### src/rtl/tap_period_meter.sv
`default_nettype none
// ============================================================================
// Module   : tap_period_meter
// Brief    : Measures tp_i intervals between debounced tap rises and emits a
//            running average over 2**AVG_LOG2 intervals, with timeout abort.
// Revision : 1.0 - initial release
// ============================================================================
module tap_period_meter #(
    parameter longint unsigned PULSE_PER_NS   = 64'd4096,
    parameter longint unsigned TIMEOUT_PER_NS = 64'd2147483648,
    parameter int unsigned     AVG_LOG2       = 2,
    localparam longint unsigned MAX_COUNT     = TIMEOUT_PER_NS / PULSE_PER_NS,
    localparam int              CNT_W         = $clog2(MAX_COUNT) + 1
) (
    input  logic             clk_i,
    input  logic             rst_ni,
    input  logic             tp_i,
    input  logic             btn_i,
    output logic [CNT_W-1:0] period_o,
    output logic             period_valid_o,
    output logic             timeout_o,
    output logic             counting_o
);

    localparam int D     = 2 ** AVG_LOG2;
    localparam int SUM_W = CNT_W + AVG_LOG2;
    localparam logic [CNT_W-1:0] MAX_CNT = CNT_W'(MAX_COUNT);

    typedef enum logic [0:0] {
        S_IDLE  = 1'b0,
        S_COUNT = 1'b1
    } state_t;

    state_t             state_q, state_d;
    logic               btn_q, btn_d;
    logic [CNT_W-1:0]   cnt_q, cnt_d;
    logic               first_q, first_d;
    logic [CNT_W-1:0]   hist_q [D];
    logic [CNT_W-1:0]   hist_d [D];
    logic [SUM_W-1:0]   sum_q, sum_d;
    logic               upd_q, upd_d;
    logic [CNT_W-1:0]   period_q, period_d;
    logic               valid_q, valid_d;
    logic               timeout_q, timeout_d;
    logic               counting_q, counting_d;
    logic               rise;

    assign rise = btn_i & ~btn_q;

    always_comb begin
        state_d   = state_q;
        btn_d     = btn_i;
        cnt_d     = cnt_q;
        first_d   = first_q;
        hist_d    = hist_q;
        sum_d     = sum_q;
        upd_d     = 1'b0;
        timeout_d = 1'b0;
        // Second pipeline stage: publish the average computed on the rise cycle.
        valid_d   = upd_q;
        period_d  = upd_q ? CNT_W'(sum_q >> AVG_LOG2) : period_q;

        unique case (state_q)
            S_IDLE: begin
                if (rise) begin
                    state_d = S_COUNT;
                    cnt_d   = '0;
                    first_d = 1'b1;
                end
            end
            S_COUNT: begin
                if (rise) begin
                    // A tp_i in the rise cycle is dropped; rise also beats timeout.
                    cnt_d = '0;
                    upd_d = 1'b1;
                    if (first_q) begin
                        for (int k = 0; k < D; k++) hist_d[k] = cnt_q;
                        sum_d   = SUM_W'(cnt_q) << AVG_LOG2;
                        first_d = 1'b0;
                    end else begin
                        hist_d[0] = cnt_q;
                        for (int k = 1; k < D; k++) hist_d[k] = hist_q[k-1];
                        sum_d = sum_q - SUM_W'(hist_q[D-1]) + SUM_W'(cnt_q);
                    end
                end else if (tp_i) begin
                    if (cnt_q == MAX_CNT) begin
                        state_d   = S_IDLE;
                        timeout_d = 1'b1;
                        first_d   = 1'b1;
                    end else begin
                        cnt_d = cnt_q + CNT_W'(1);
                    end
                end
            end
            default: state_d = S_IDLE;
        endcase

        counting_d = (state_d == S_COUNT);
    end

    always_ff @(posedge clk_i or negedge rst_ni) begin
        if (!rst_ni) begin
            state_q    <= S_IDLE;
            btn_q      <= 1'b0;
            cnt_q      <= '0;
            first_q    <= 1'b1;
            for (int k = 0; k < D; k++) hist_q[k] <= '0;
            sum_q      <= '0;
            upd_q      <= 1'b0;
            period_q   <= '0;
            valid_q    <= 1'b0;
            timeout_q  <= 1'b0;
            counting_q <= 1'b0;
        end else begin
            state_q    <= state_d;
            btn_q      <= btn_d;
            cnt_q      <= cnt_d;
            first_q    <= first_d;
            hist_q     <= hist_d;
            sum_q      <= sum_d;
            upd_q      <= upd_d;
            period_q   <= period_d;
            valid_q    <= valid_d;
            timeout_q  <= timeout_d;
            counting_q <= counting_d;
        end
    end

    assign period_o       = period_q;
    assign period_valid_o = valid_q;
    assign timeout_o      = timeout_q;
    assign counting_o     = counting_q;

endmodule
`default_nettype wire

### config.mk
export PLATFORM = asap7
export DESIGN_NAME = tap_period_meter
export DESIGN_NICKNAME = d
export VERILOG_FILES = /design/src/rtl/tap_period_meter.sv
export SDC_FILE = /design/constraint.sdc
export NUM_CORES = 1
export LEC_CHECK = 0
export BUFFER_PORTS_ARGS = -buffer_cell BUFx3_ASAP7_75t_R
export CORE_MARGIN = 1
export CORE_UTILIZATION = 35
export CORNER = BC
export CTS_CLUSTER_SIZE = 8
export DETAILED_ROUTE_END_ITERATION = 6
export RECOVER_POWER = 50
export SETUP_SLACK_MARGIN = 5.0
export SYNTH_ARGS = -nofsm -noshare
export SYNTH_HDL_FRONTEND = slang
export SYNTH_SLANG_ARGS = --single-unit
### constraint.sdc
# times in ps, capacitances in fF
create_clock -name clk_i -period 675 [get_ports clk_i]
set_input_delay 135 -clock clk_i [delete_from_list [all_inputs] [get_ports clk_i]]
set_output_delay 135 -clock clk_i [all_outputs]
set_load 0.5 [all_outputs]
* Word level (Yosys, flattened, before mapping)
Cells that the tools add are included.
W data, S select, Z words.
** Word-level totals
- Memory bits (writable) :: 0
- Output and inout bits :: 23
- Bits of input ports :: 4
- Memories kept :: 0
- Register bits after elaboration :: 148
- Bits in read-only memories :: 0
- Logic and storage cells :: 49
- Bits in latches :: 0
** Cells by class
- Shift-type cells :: 0
- Bitwise operators :: 3
- $add $sub $neg :: 3
- Multipliers :: 0
- Order comparisons :: 0
- Divide/modulo/power cells :: 0
- Reduce and logical (&&, ||, !) cells :: 3
- Equal/unequal tests :: 5
- Muxes and demuxes :: 22
** Operators with widths (count)
- $mux W20 :: 4
- $mux W60 :: 1
- $pmux W20 S2 :: 1
- $add A22 B20 Y22 :: 1
- $mux W22 :: 1
- $sub A22 B20 Y22 :: 1
- $add A20 B1 Y20 const B :: 1
- $eq A20 B20 Y1 const B :: 1
- $mux W1 :: 13
- $reduce_and A3 Y1 :: 2
- $pmux W1 S2 :: 2
- $ne A3 B1 Y1 const B :: 1
- $ne A3 B2 Y1 const B :: 1
- $ne A3 B3 Y1 const B :: 1
- $ne A2 B2 Y1 const B :: 1
- $not A1 Y1 :: 2
- $reduce_and A2 Y1 :: 1
- $and A1 B1 Y1 :: 1

* Depth between registers and ports, before layout
Gate-level depths: netlist of run 1.
- Depth in word-level cells :: 5
- Mapped depth :: 12

* Worst setup path before layout of run 1
No wires, ideal clock.
- Kind :: reg-to-reg
- Start point :: reg cnt_q[1]
- End point :: reg sum_q[16]
- Buffers on the path :: 0
- Setup time :: 14.8 ps
- Clock period less this slack :: 316.9 ps
- Arrival time :: 302.1 ps
- Setup slack :: 358.1 ps
- Stages on the path, launching flop included :: 11
- Cells stage by stage :: DFFASRHQNx1 -> FAx1 -> FAx1 -> INVx1 -> MAJx2 -> MAJx2 -> AO21x1 -> AO21x1 -> AOI21x1 -> XNOR2x2 -> OA211x2
** On the way
- Cells in the longest elaborated chain, start to end :: 2
** Ends and longest elaborated chain
- start, declared :: line 36 : logic [CNT_W-1:0] cnt_q, cnt_d;
- start signal, assigned :: line 117 : cnt_q <= cnt_d;
- $add A22 B20 Y22 :: line 83 : sum_d = sum_q - SUM_W'(hist_q[D-1]) + SUM_W'(cnt_q);
- $mux W22 :: line 76 : if (first_q) begin
- end signal, assigned :: line 120 : sum_q <= sum_d;
- end, declared :: line 40 : logic [SUM_W-1:0] sum_q, sum_d;
No other way between the ends.
A chain may end at the register's enable or synchronous reset.

* Worst setup path after layout of run 1
- Start point :: in btn_i
- End point :: reg hist_q[61] (netlist bit)
** On the way
- Cells in the longest elaborated chain, start to end :: 2
** Ends and longest elaborated chain
- start, declared :: line 18 : input logic btn_i,
- $and A1 B1 Y1 :: line 48 : assign rise = btn_i & ~btn_q;
- $reduce_and A2 Y1 (no source line)
- end signal, assigned :: line 119 : hist_q <= hist_d;
- end, declared :: line 38 : logic [CNT_W-1:0] hist_q [D];
No other way between the ends.

==> run_results.csv, run 1 <==
group,metric,value,unit
yosys,synth_ff_type,"DFFASRHQNx1",
critical_path,r2r_cells,6,
cells_and_area,n_antenna_cell,0,
routing,drc,0,
cells_and_area,fin_cells,1143,
run,cap_violations,0,
clock_network,clk_pin_slew,12,ps
yosys,yosys_warnings,1,
critical_path,crit_chain,"BUFx2 > NAND2x1 > OR2x4 > INVx1 > BUFx3 > AND2x2 > AOI21x1",
floorplanning,num_rows,70,
routing,drtAntennaViolNets,0,
routing,first_pass_iters,3,
timing,period_share,0.697,
critical_path,crit_arrival,515,ps
yosys,synth_most_common_cell,"DFFASRHQNx1",
cells_and_area,drive_above_1_share,0.272,
global_routing,grt_usage,0.0644,
routing,drt_wl_total,2310,um
global_routing,grt_pass1_vias,7146,
cells_and_area,final_nets,1014,
critical_path,rrSetupSlack,249,ps
outcome,status,"finished clean",
placed_design,hpwlAfterDp,1610,um
critical_path,cpMaxStageDelayCell,"INVx1",
yosys,synth_top_area_share,0.440,
yosys,synth_commonest_cells,"DFFASRHQNx1 (148), INVx1 (98), AO21x1 (97)",
placed_design,port_buffers,26,
floorplanning,die_y,21.1,um
floorplanning,fp.coreArea,360,um2
clock_network,cts_buffers,17,
critical_path,worstSetupEndpointType,"register",
floorplanning,die_area,445,um2
critical_path,startpoint_type,"input pin",
routing,via_per_inst,6.85,
global_routing,overflow,0,
clock_network,clkSinkCount,148,
timing,hold_viol_final,0,
critical_path,timing.rr.end,"hist_q[61]$_DFFE_PN0P_",
power_and_ir_drop,p_comb_frac,0.535,
routing,route.vias.total,7832,
critical_path,crit_end,"hist_q[61]$_DFFE_PN0P_",
clock_network,ctsHoldBuffers,0,
power_and_ir_drop,seqPwrFrac,0.265,
critical_path,reg2reg_from,"btn_q$_DFF_PN0_",
yosys,syn_avg_cell_area,0.152,um2
timing,drv_slew,0,
clock_network,root_buffer,"BUFx4",
clock_network,postCtsSetupRepairBufs,0,
timing,fin_crit,471,ps
clock_network,cts_resized,0,
global_routing,grt_start_max_net_pins,80,
power_and_ir_drop,sw_frac_of_total,0.359,
critical_path,cp_num_cells,7,
yosys,netlist_area,128,um2
floorplanning,die_w,21.1,um
power_and_ir_drop,power.density,12200,nW/um2
floorplanning,start_util,0.354,
clock_network,cts_tree,"done",
clock_network,clock_latency,66,ps
critical_path,path_delay_family,"buffers and inverters",
power_and_ir_drop,clockPowerShare,0.201,
worst_hold_path,holdCritPathClass,"reg2reg",
timing,tns,0,ps
timing,clock_skew,5.91,ps
global_routing,grt_first_pass_wirelength,3720,um
critical_path,path_class,"in2reg",
critical_path,crit_required,720,ps
power_and_ir_drop,p_leak,68.6,nW
yosys,yosys-top-cells-area,"DFFASRHQNx1 (44%), AOI211x1 (9.6%), AO21x1 (6.7%)",
yosys,synth-seq-cells,148,
yosys,async_flop_share,1.00,
timing,max_freq,2120,MHz
yosys,synthCells,838,
routing,drtIter0Drc,178,
critical_path,cp_slowest_stage_delay,101,ps
critical_path,crit_start,"btn_i",
yosys,yosysSeqAreaShare,0.440,
global_routing,grt_use_m2,0.162,
cells_and_area,area_growth,12.1,%
timing,setup_viol,0,
floorplanning,num_io_pins,27,
timing,rsz0062_at_grt,"false",
timing,tightest_slew,299,ps
global_routing,use_m4,0.0177,
power_and_ir_drop,p_int,1.12,mW
global_routing,use_m3,0.124,
routing,avgRoutedWirePerCell,2.02,um
yosys,synth_top_cell_by_area,"DFFASRHQNx1",
power_and_ir_drop,p_switching,627,uW
critical_path,critPathMaxFanout,66,
timing,max_slew_margin,0.0655,
critical_path,path_buf_inv,3,
placed_design,place_congestion,0.542,
clock_network,htreeDepth,4,
clock_network,clock_path_buffers,2,
placed_design,placed_cells,1111,
yosys,ys_types,38,
global_routing,busiest_layer,"M2",
power_and_ir_drop,irDropWorstVdd,0.00302,V
==> worst reg2reg max path, stage delays in order (launching register included) <==
cell         delay, ps
DFFASRHQNx1         41
NAND2x1             59
OR2x4               62
INVx1              158
BUFx3               52
AND2x2              28
AOI21x1              9
==> state kept, by name (all words and copies together), names as in the netlist <==
signal          flops
timeout_o           1
period_valid_o      1
upd_q               1
btn_q               1
first_q             1
hist_q             80
period_o           20
counting_o          1
sum_q              22
cnt_q              20
==> cell usage in the layout, fill, tap and decap left out, types with 20 or more instances in the layout <==
master         n
NAND2x1       41
AOI21x1       27
FAx1          20
AO21x1        97
AND2x2        93
BUFx3         28
TIEHIx1      148
DFFASRHQNx1  148
MAJx2         20
OA21x2        28
XOR2x2        28
INVx1         98
AND3x1        28
AOI211x1      70
==> metrics by stage <==
| stage | total power [mW] | instance area (um2) | hold slack [ps] | setup slack, ps | utilization |
|---|---|---|---|---|---|
| 6_report | 1.75 | 143 | 40.9 | 204 | 0.397 |
| 3_3_place_gp | 1.40 | 138 | 40.8 | 204 | 0.382 |
| 3_5_place_dp | 1.40 | 138 | 40.9 | 187 | 0.382 |
| 2_1_floorplan | 1.30 | 134 | 39.3 | 358 | - |
| 5_1_grt | 1.81 | 143 | 42.2 | 199 | 0.397 |
| 4_1_cts | 1.76 | 143 | 41.5 | 249 | 0.397 |
==> area by class of cell <==
cell class / count / area, um2
Clock inverter: 4 / 0.350
Tie cell: 148 / 6.47
Sequential cell: 148 / 56.1
Timing Repair Buffer: 31 / 2.67
Tap cell: 140 / 4.08
Clock buffer: 28 / 5.32
Multi-Input combinational cell: 546 / 63.8
Fill cell: 1763 / 217
Inverter: 98 / 4.29
==> power by group through the flow <==
stage | registers (mW) | logic, mW | clock network [mW]
2_1_floorplan | 0.450 | 0.847 | 0
4_1_cts | 0.463 | 0.938 | 0.355
3_5_place_dp | 0.469 | 0.936 | 0
5_1_grt | 0.468 | 0.977 | 0.366
6_report | 0.463 | 0.935 | 0.351
3_3_place_gp | 0.468 | 0.933 | 0
==> logic make-up (layout without fill, tap and decap cells) <==
family	after synthesis	after routing	share of synthesized area
XOR/XNOR	48	48	0.0605
AND/OR/NAND/NOR	211	211	0.149
AO/OA/AOI/OAI	247	247	0.237
flip-flops	148	148	0.440
adder cells (fa/ha/maj)	40	40	0.0526
buffers and inverters	143	161	0.0601
other	1	148	0.000343
==> metal layers <==
| layer | routed length, um | vias to the layer above | share of wire |
|---|---|---|---|
| M6 | 0 | 0 | 0 |
| M7 | 0 | - | 0 |
| M2 | 1040 | 4626 | 0.45 |
| M1 | - | 2942 | - |
| M3 | 1130 | 239 | 0.49 |
| M5 | 25 | 2 | 0.011 |
| M4 | 116 | 23 | 0.050 |
==> how the worst min path moves through the flow <==
stage               depth (start not counted)  slack, ps                      to                   start
floorplan                                   1         39  hist_q[61]$_DFFE_PN0P_  hist_q[61]$_DFFE_PN0P_
global placement                            1         41  hist_q[74]$_DFFE_PN0P_  hist_q[74]$_DFFE_PN0P_
detailed placement                          1         41  hist_q[73]$_DFFE_PN0P_  hist_q[73]$_DFFE_PN0P_
CTS                                         1         41  hist_q[64]$_DFFE_PN0P_  hist_q[64]$_DFFE_PN0P_
global route                                1         42  hist_q[74]$_DFFE_PN0P_  hist_q[74]$_DFFE_PN0P_
finish                                      1         41  hist_q[66]$_DFFE_PN0P_  hist_q[66]$_DFFE_PN0P_
Power figures use the tool's default switching activity.
==> run 2, diff against run 1 <==
==> constraint.sdc (replaced) <==
# times in ps, capacitances in fF
create_clock -name clk_i -period 380 [get_ports clk_i]
set_input_delay 76 -clock clk_i [delete_from_list [all_inputs] [get_ports clk_i]]
set_output_delay 76 -clock clk_i [all_outputs]
set_load 0.5 [all_outputs]
==> run_results.csv, run 2 (same netlist as run 1, synthesis figures left out) <==
group,metric,value,unit
outcome,status,"finished clean",
clock_network,clock_latency,63,ps
placed_design,place_congestion,0.560,
critical_path,path_class,"reg2reg",
floorplanning,fp.coreArea,360,um2
clock_network,htreeDepth,4,
floorplanning,die_w,21.1,um
cells_and_area,fin_cells,1159,
cells_and_area,final_nets,1030,
critical_path,crit_required,427,ps
timing,hold_viol_final,0,
routing,drt_wl_total,2350,um
power_and_ir_drop,power.density,21400,nW/um2
routing,avgRoutedWirePerCell,2.03,um
critical_path,crit_chain,"FAx1 > BUFx3 > FAx1 > INVx1 > MAJx2 > MAJx2 > AO21x1 > AO21x1 > AO21x1 > NAND2x1 > AND4x1",
global_routing,grt_usage,0.0659,
placed_design,placed_cells,1127,
floorplanning,die_area,445,um2
floorplanning,num_rows,70,
timing,setup_viol,0,
worst_hold_path,holdCritPathClass,"in2reg",
cells_and_area,final_cell_mix,"DFFASRHQNx1 (148), TIEHIx1 (148), INVx1 (98)",
placed_design,port_buffers,26,
cells_and_area,n_fill_cell,1754,
routing,via_per_inst,6.84,
critical_path,reg2reg_from,"cnt_q[1]$_DFFE_PN0P_",
cells_and_area,largestRegisters,"hist_q x80, sum_q x22",
timing,fin_crit,333,ps
critical_path,path_delay_family,"adder cells",
cells_and_area,n_antenna_cell,0,
power_and_ir_drop,irDropWorstVdd,0.00552,V
critical_path,critPathMaxFanout,7,
global_routing,grt_first_pass_wirelength,3830,um
floorplanning,start_util,0.354,
timing,max_slew_margin,0.119,
critical_path,crit_start,"cnt_q[1]$_DFFE_PN0P_",
routing,drc,0,
clock_network,cts_buffers,17,
critical_path,timing.rr.end,"sum_q[14]$_DFFE_PN0P_",
clock_network,clkSinkCount,148,
critical_path,rrSetupSlack,47,ps
critical_path,crit_arrival,380,ps
timing,fin_hold_ws,13.1,ps
clock_network,cts_tree,"done",
run,cap_violations,0,
global_routing,grt_pass1_vias,7250,
critical_path,crit_path_frequent_cell,"AO21x1",
routing,route.vias.total,7926,
clock_network,ctsHoldBuffers,0,
critical_path,cp_slowest_stage_delay,61,ps
timing,tightest_slew,282,ps
global_routing,overflow,0,
critical_path,cpMaxStageDelayCell,"DFFASRHQNx1",
timing,drv_slew,0,
timing,rsz0062_at_grt,"false",
power_and_ir_drop,p_leak,70.0,nW
clock_network,clock_path_buffers,2,
placed_design,place_area,139,um2
routing,drtIter0Drc,182,
critical_path,startpoint_type,"register",
timing,period_share,0.876,
cells_and_area,largest_reg_flops,80,
placed_design,hpwlAfterDp,1650,um
floorplanning,die_y,21.1,um
clock_network,cts_resized,0,
timing,clock_skew,4.49,ps
critical_path,r2r_cells,11,
power_and_ir_drop,finalPower,3.08,mW
global_routing,grt_start_max_net_pins,81,
cells_and_area,drive_above_1_share,0.284,
worst_hold_path,min_path_cells,1,
cells_and_area,area_growth,13.0,%
cells_and_area,regArea,56.1,um2
critical_path,worstSetupEndpointType,"register",
cells_and_area,largest-register,"hist_q",
cells_and_area,multi_input_area,63.8,um2
floorplanning,num_io_pins,27,
cells_and_area,final_area,144,um2
critical_path,path_buf_inv,2,
clock_network,clk_pin_slew,13,ps
clock_network,root_buffer,"BUFx4",
timing,tns,0,ps
clock_network,postCtsSetupRepairBufs,0,
timing,max_freq,3000,MHz
routing,first_pass_iters,3,
critical_path,crit_end,"sum_q[14]$_DFFE_PN0P_",
critical_path,cp_num_cells,11,
routing,drtAntennaViolNets,0,
==> run 2: changes by cell type in the layout (fill, tap and decap cells not counted), sizes merged <==
cell and delta:
BUF +11, INV +5
==> run 2: worst min-delay path by stage <==
stage / start / to / slack, ps
2_1_floorplan: hist_q[61]$_DFFE_PN0P_ / hist_q[61]$_DFFE_PN0P_ / 39
3_3_place_gp: hist_q[62]$_DFFE_PN0P_ / hist_q[62]$_DFFE_PN0P_ / 40
3_5_place_dp: hist_q[61]$_DFFE_PN0P_ / hist_q[61]$_DFFE_PN0P_ / 41
4_1_cts: btn_i / btn_q$_DFF_PN0_ / 9
5_1_grt: btn_i / btn_q$_DFF_PN0_ / 8
6_report: btn_i / btn_q$_DFF_PN0_ / 13
==> run 2: layer usage <==
| layer | track usage | share of wire | vias to the layer above | wire [um] |
|---|---|---|---|---|
| M7 | 0 | 0 | - | 0 |
| M6 | 0 | 0 | 0 | 0 |
| M5 | 0.0155 | 0.015 | 0 | 35 |
| M4 | 0.0143 | 0.057 | 27 | 134 |
| M3 | 0.127 | 0.49 | 271 | 1150 |
| M2 | 0.165 | 0.44 | 4654 | 1030 |
| M1 | - | - | 2974 | - |
==> run 2: cell type report <==
type	instances	area share
clock buffers	23	0.0304
clock inverters	9	0.00566
inverters	98	0.0297
multi-input cells	546	0.442
flip-flops and latches	148	0.389
well taps	140	0.0283
repair buffers	47	0.0292
tie cells	148	0.0449
==> run 2: power by group <==
group / switching (mW) / internal [mW] / leakage (nW) / total [mW]
sequential: 0.131 / 0.684 / 16.9 / 0.815
combinational: 0.761 / 0.922 / 48.4 / 1.68
clock: 0.252 / 0.334 / 4.75 / 0.586
==> run 2: worst reg2reg max path: cells and delay by family (launching register included) <==
kind	cells	stage delay, ps
AO/OA/AOI/OAI	3	72
buffers and inverters	2	32
AND/OR/NAND/NOR	2	32
adder cells (fa/ha/maj)	4	120
flip-flops	1	61
==> run 2: per-stage QoR <==
stage / setup slack (ps) / utilization
2_1_floorplan: 63.1 / -
3_3_place_gp: 57.1 / 0.386
3_5_place_dp: 52.4 / 0.386
4_1_cts: 49.3 / 0.401
5_1_grt: 34.8 / 0.400
6_report: 47.0 / 0.400
==> run 3, diff against run 2 <==
--- a/config.mk
+++ b/config.mk
@@ -7,10 +7,11 @@
 export LEC_CHECK = 0
 export BUFFER_PORTS_ARGS = -buffer_cell BUFx3_ASAP7_75t_R
 export CORE_MARGIN = 1
-export CORE_UTILIZATION = 35
+export CORE_UTILIZATION = 57
 export CORNER = BC
 export CTS_CLUSTER_SIZE = 8
 export DETAILED_ROUTE_END_ITERATION = 6
+export PLACE_DENSITY = 0.79
 export RECOVER_POWER = 50
 export SETUP_SLACK_MARGIN = 5.0
 export SYNTH_ARGS = -nofsm -noshare
==> run_results.csv, run 3 (same netlist as run 1, synthesis figures left out) <==
group,metric,value,unit
critical_path,path_delay_family,"adder cells",
cells_and_area,regArea,56.1,um2
floorplanning,num_rows,55,
timing,fin_crit,345,ps
floorplanning,start_util,0.576,
clock_network,root_buffer,"BUFx4",
worst_hold_path,min_path_cells,1,
floorplanning,die_w,17.0,um
timing,hold_viol_final,0,
cells_and_area,n_antenna_cell,0,
clock_network,clock_latency,63,ps
timing,tightest_slew,207,ps
cells_and_area,area_growth,11.6,%
worst_hold_path,hp-start,"btn_i",
cells_and_area,drive_above_1_share,0.279,
clock_network,postCtsSetupRepairBufs,0,
critical_path,reg2reg_from,"cnt_q[1]$_DFFE_PN0P_",
timing,tns,0,ps
critical_path,cpMaxStageDelayCell,"FAx1",
critical_path,worstSetupEndpointType,"register",
power_and_ir_drop,irDropWorstVdd,0.00722,V
cells_and_area,largestRegisters,"hist_q x80, sum_q x22",
global_routing,grt_start_max_net_pins,81,
timing,rsz0062_at_grt,"false",
timing,max_slew_margin,0.354,
cells_and_area,n_fill_cell,1132,
critical_path,rrSetupSlack,35,ps
cells_and_area,largest_reg_flops,80,
timing,clock_skew,4.71,ps
routing,drtAntennaViolNets,0,
clock_network,clock_path_buffers,2,
floorplanning,die_y,17.0,um
critical_path,crit_required,427,ps
routing,drc,0,
worst_hold_path,holdCritPathClass,"in2reg",
critical_path,critPathMaxFanout,7,
timing,setup_viol,0,
timing,period_share,0.907,
clock_network,clk_pin_slew,13,ps
routing,drt_wl_total,2200,um
critical_path,r2r_cells,10,
critical_path,cp_slowest_stage_delay,72,ps
floorplanning,fp.coreArea,221,um2
outcome,status,"finished clean",
cells_and_area,final_cell_mix,"DFFASRHQNx1 (148), TIEHIx1 (148), INVx1 (98)",
worst_hold_path,whs_endpoint,"btn_q$_DFF_PN0_",
critical_path,path_class,"reg2reg",
critical_path,timing.rr.end,"sum_q[16]$_DFFE_PN0P_",
floorplanning,num_io_pins,27,
run,cap_violations,0,
critical_path,startpoint_type,"register",
placed_design,port_buffers,26,
placed_design,hpwlAfterDp,1560,um
cells_and_area,largest-register,"hist_q",
cells_and_area,final_nets,1024,
clock_network,ctsHoldBuffers,0,
critical_path,crit_chain,"FAx1 > FAx1 > INVx1 > MAJx2 > MAJx2 > AO21x1 > AO21x1 > AOI21x1 > XNOR2x2 > OA211x2",
critical_path,crit_arrival,392,ps
global_routing,grt_usage,0.0972,
clock_network,htreeDepth,4,
timing,max_freq,2900,MHz
clock_network,clkSinkCount,148,
cells_and_area,final_area,142,um2
placed_design,place_area,138,um2
placed_design,place_congestion,0.560,
power_and_ir_drop,power.density,21300,nW/um2
clock_network,cts_buffers,17,
critical_path,path_buf_inv,1,
routing,avgRoutedWirePerCell,1.96,um
routing,via_per_inst,7.12,
timing,drv_slew,0,
global_routing,grt_first_pass_wirelength,3630,um
routing,drtIter0Drc,268,
global_routing,grt_pass1_vias,7280,
routing,route.vias.total,7991,
cells_and_area,multi_input_area,63.8,um2
power_and_ir_drop,p_leak,68.9,nW
global_routing,overflow,0,
routing,first_pass_iters,3,
clock_network,cts_tree,"done",
clock_network,cts_resized,0,
floorplanning,die_area,288,um2
run 3: changes by cell type in the layout (fill, tap and decap cells not counted), sizes merged:
cell	delta
INV	+2
BUF	-8
run 3: report_power, final:
part	switching (mW)	total (mW)	leakage [nW]	internal, mW
clock network	0.243	0.537	4.27	0.293
logic	0.761	1.68	47.7	0.915
registers	0.132	0.816	16.9	0.684
total	1.14	3.03	68.9	1.89
run 3: worst max path at each step:
stage                               from                    end  slack [ps]  cells past startpoint
finish              cnt_q[1]$_DFFE_PN0P_  sum_q[16]$_DFFE_PN0P_          35                     10
global route        cnt_q[1]$_DFFE_PN0P_  sum_q[14]$_DFFE_PN0P_          29                     10
CTS                 cnt_q[1]$_DFFE_PN0P_  sum_q[16]$_DFFE_PN0P_          40                     10
detailed placement  cnt_q[1]$_DFFE_PN0P_  sum_q[16]$_DFFE_PN0P_          42                     10
global placement    cnt_q[1]$_DFFE_PN0P_  sum_q[16]$_DFFE_PN0P_          49                     10
floorplan           cnt_q[1]$_DFFE_PN0P_  sum_q[16]$_DFFE_PN0P_          63                     10
run 3: area by class of cell:
type | instances | area share
Sequential cell | 148 | 0.394
Inverter | 98 | 0.0301
Tie cell | 148 | 0.0455
Clock inverter | 11 | 0.00666
Multi-Input combinational cell | 546 | 0.448
Timing Repair Buffer | 41 | 0.0259
Tap cell | 110 | 0.0225
Clock buffer | 21 | 0.0268
run 3: layer usage:
| metal | track usage | vias up | routed length [um] |
|---|---|---|---|
| M1 | - | 2962 | - |
| M2 | 0.247 | 4564 | 856 |
| M3 | 0.192 | 442 | 1110 |
| M4 | 0.0184 | 23 | 211 |
| M5 | 0.0207 | 0 | 26 |
| M6 | 0 | 0 | 0 |
| M7 | 0 | - | 0 |
run 3: metrics by stage:
stage / setup WS (ps) / util / hold slack [ps] / total power, mW / instances
floorplan: 63.1 / - / 39.3 / 2.30 / 985
global placement: 48.7 / 0.622 / 40.4 / 2.48 / 1091
detailed placement: 42.1 / 0.622 / 40.8 / 2.49 / 1091
CTS: 39.5 / 0.644 / 10.0 / 3.03 / 1123
global route: 29.1 / 0.643 / 9.36 / 3.12 / 1123
finish: 35.5 / 0.643 / 12.6 / 3.03 / 1123
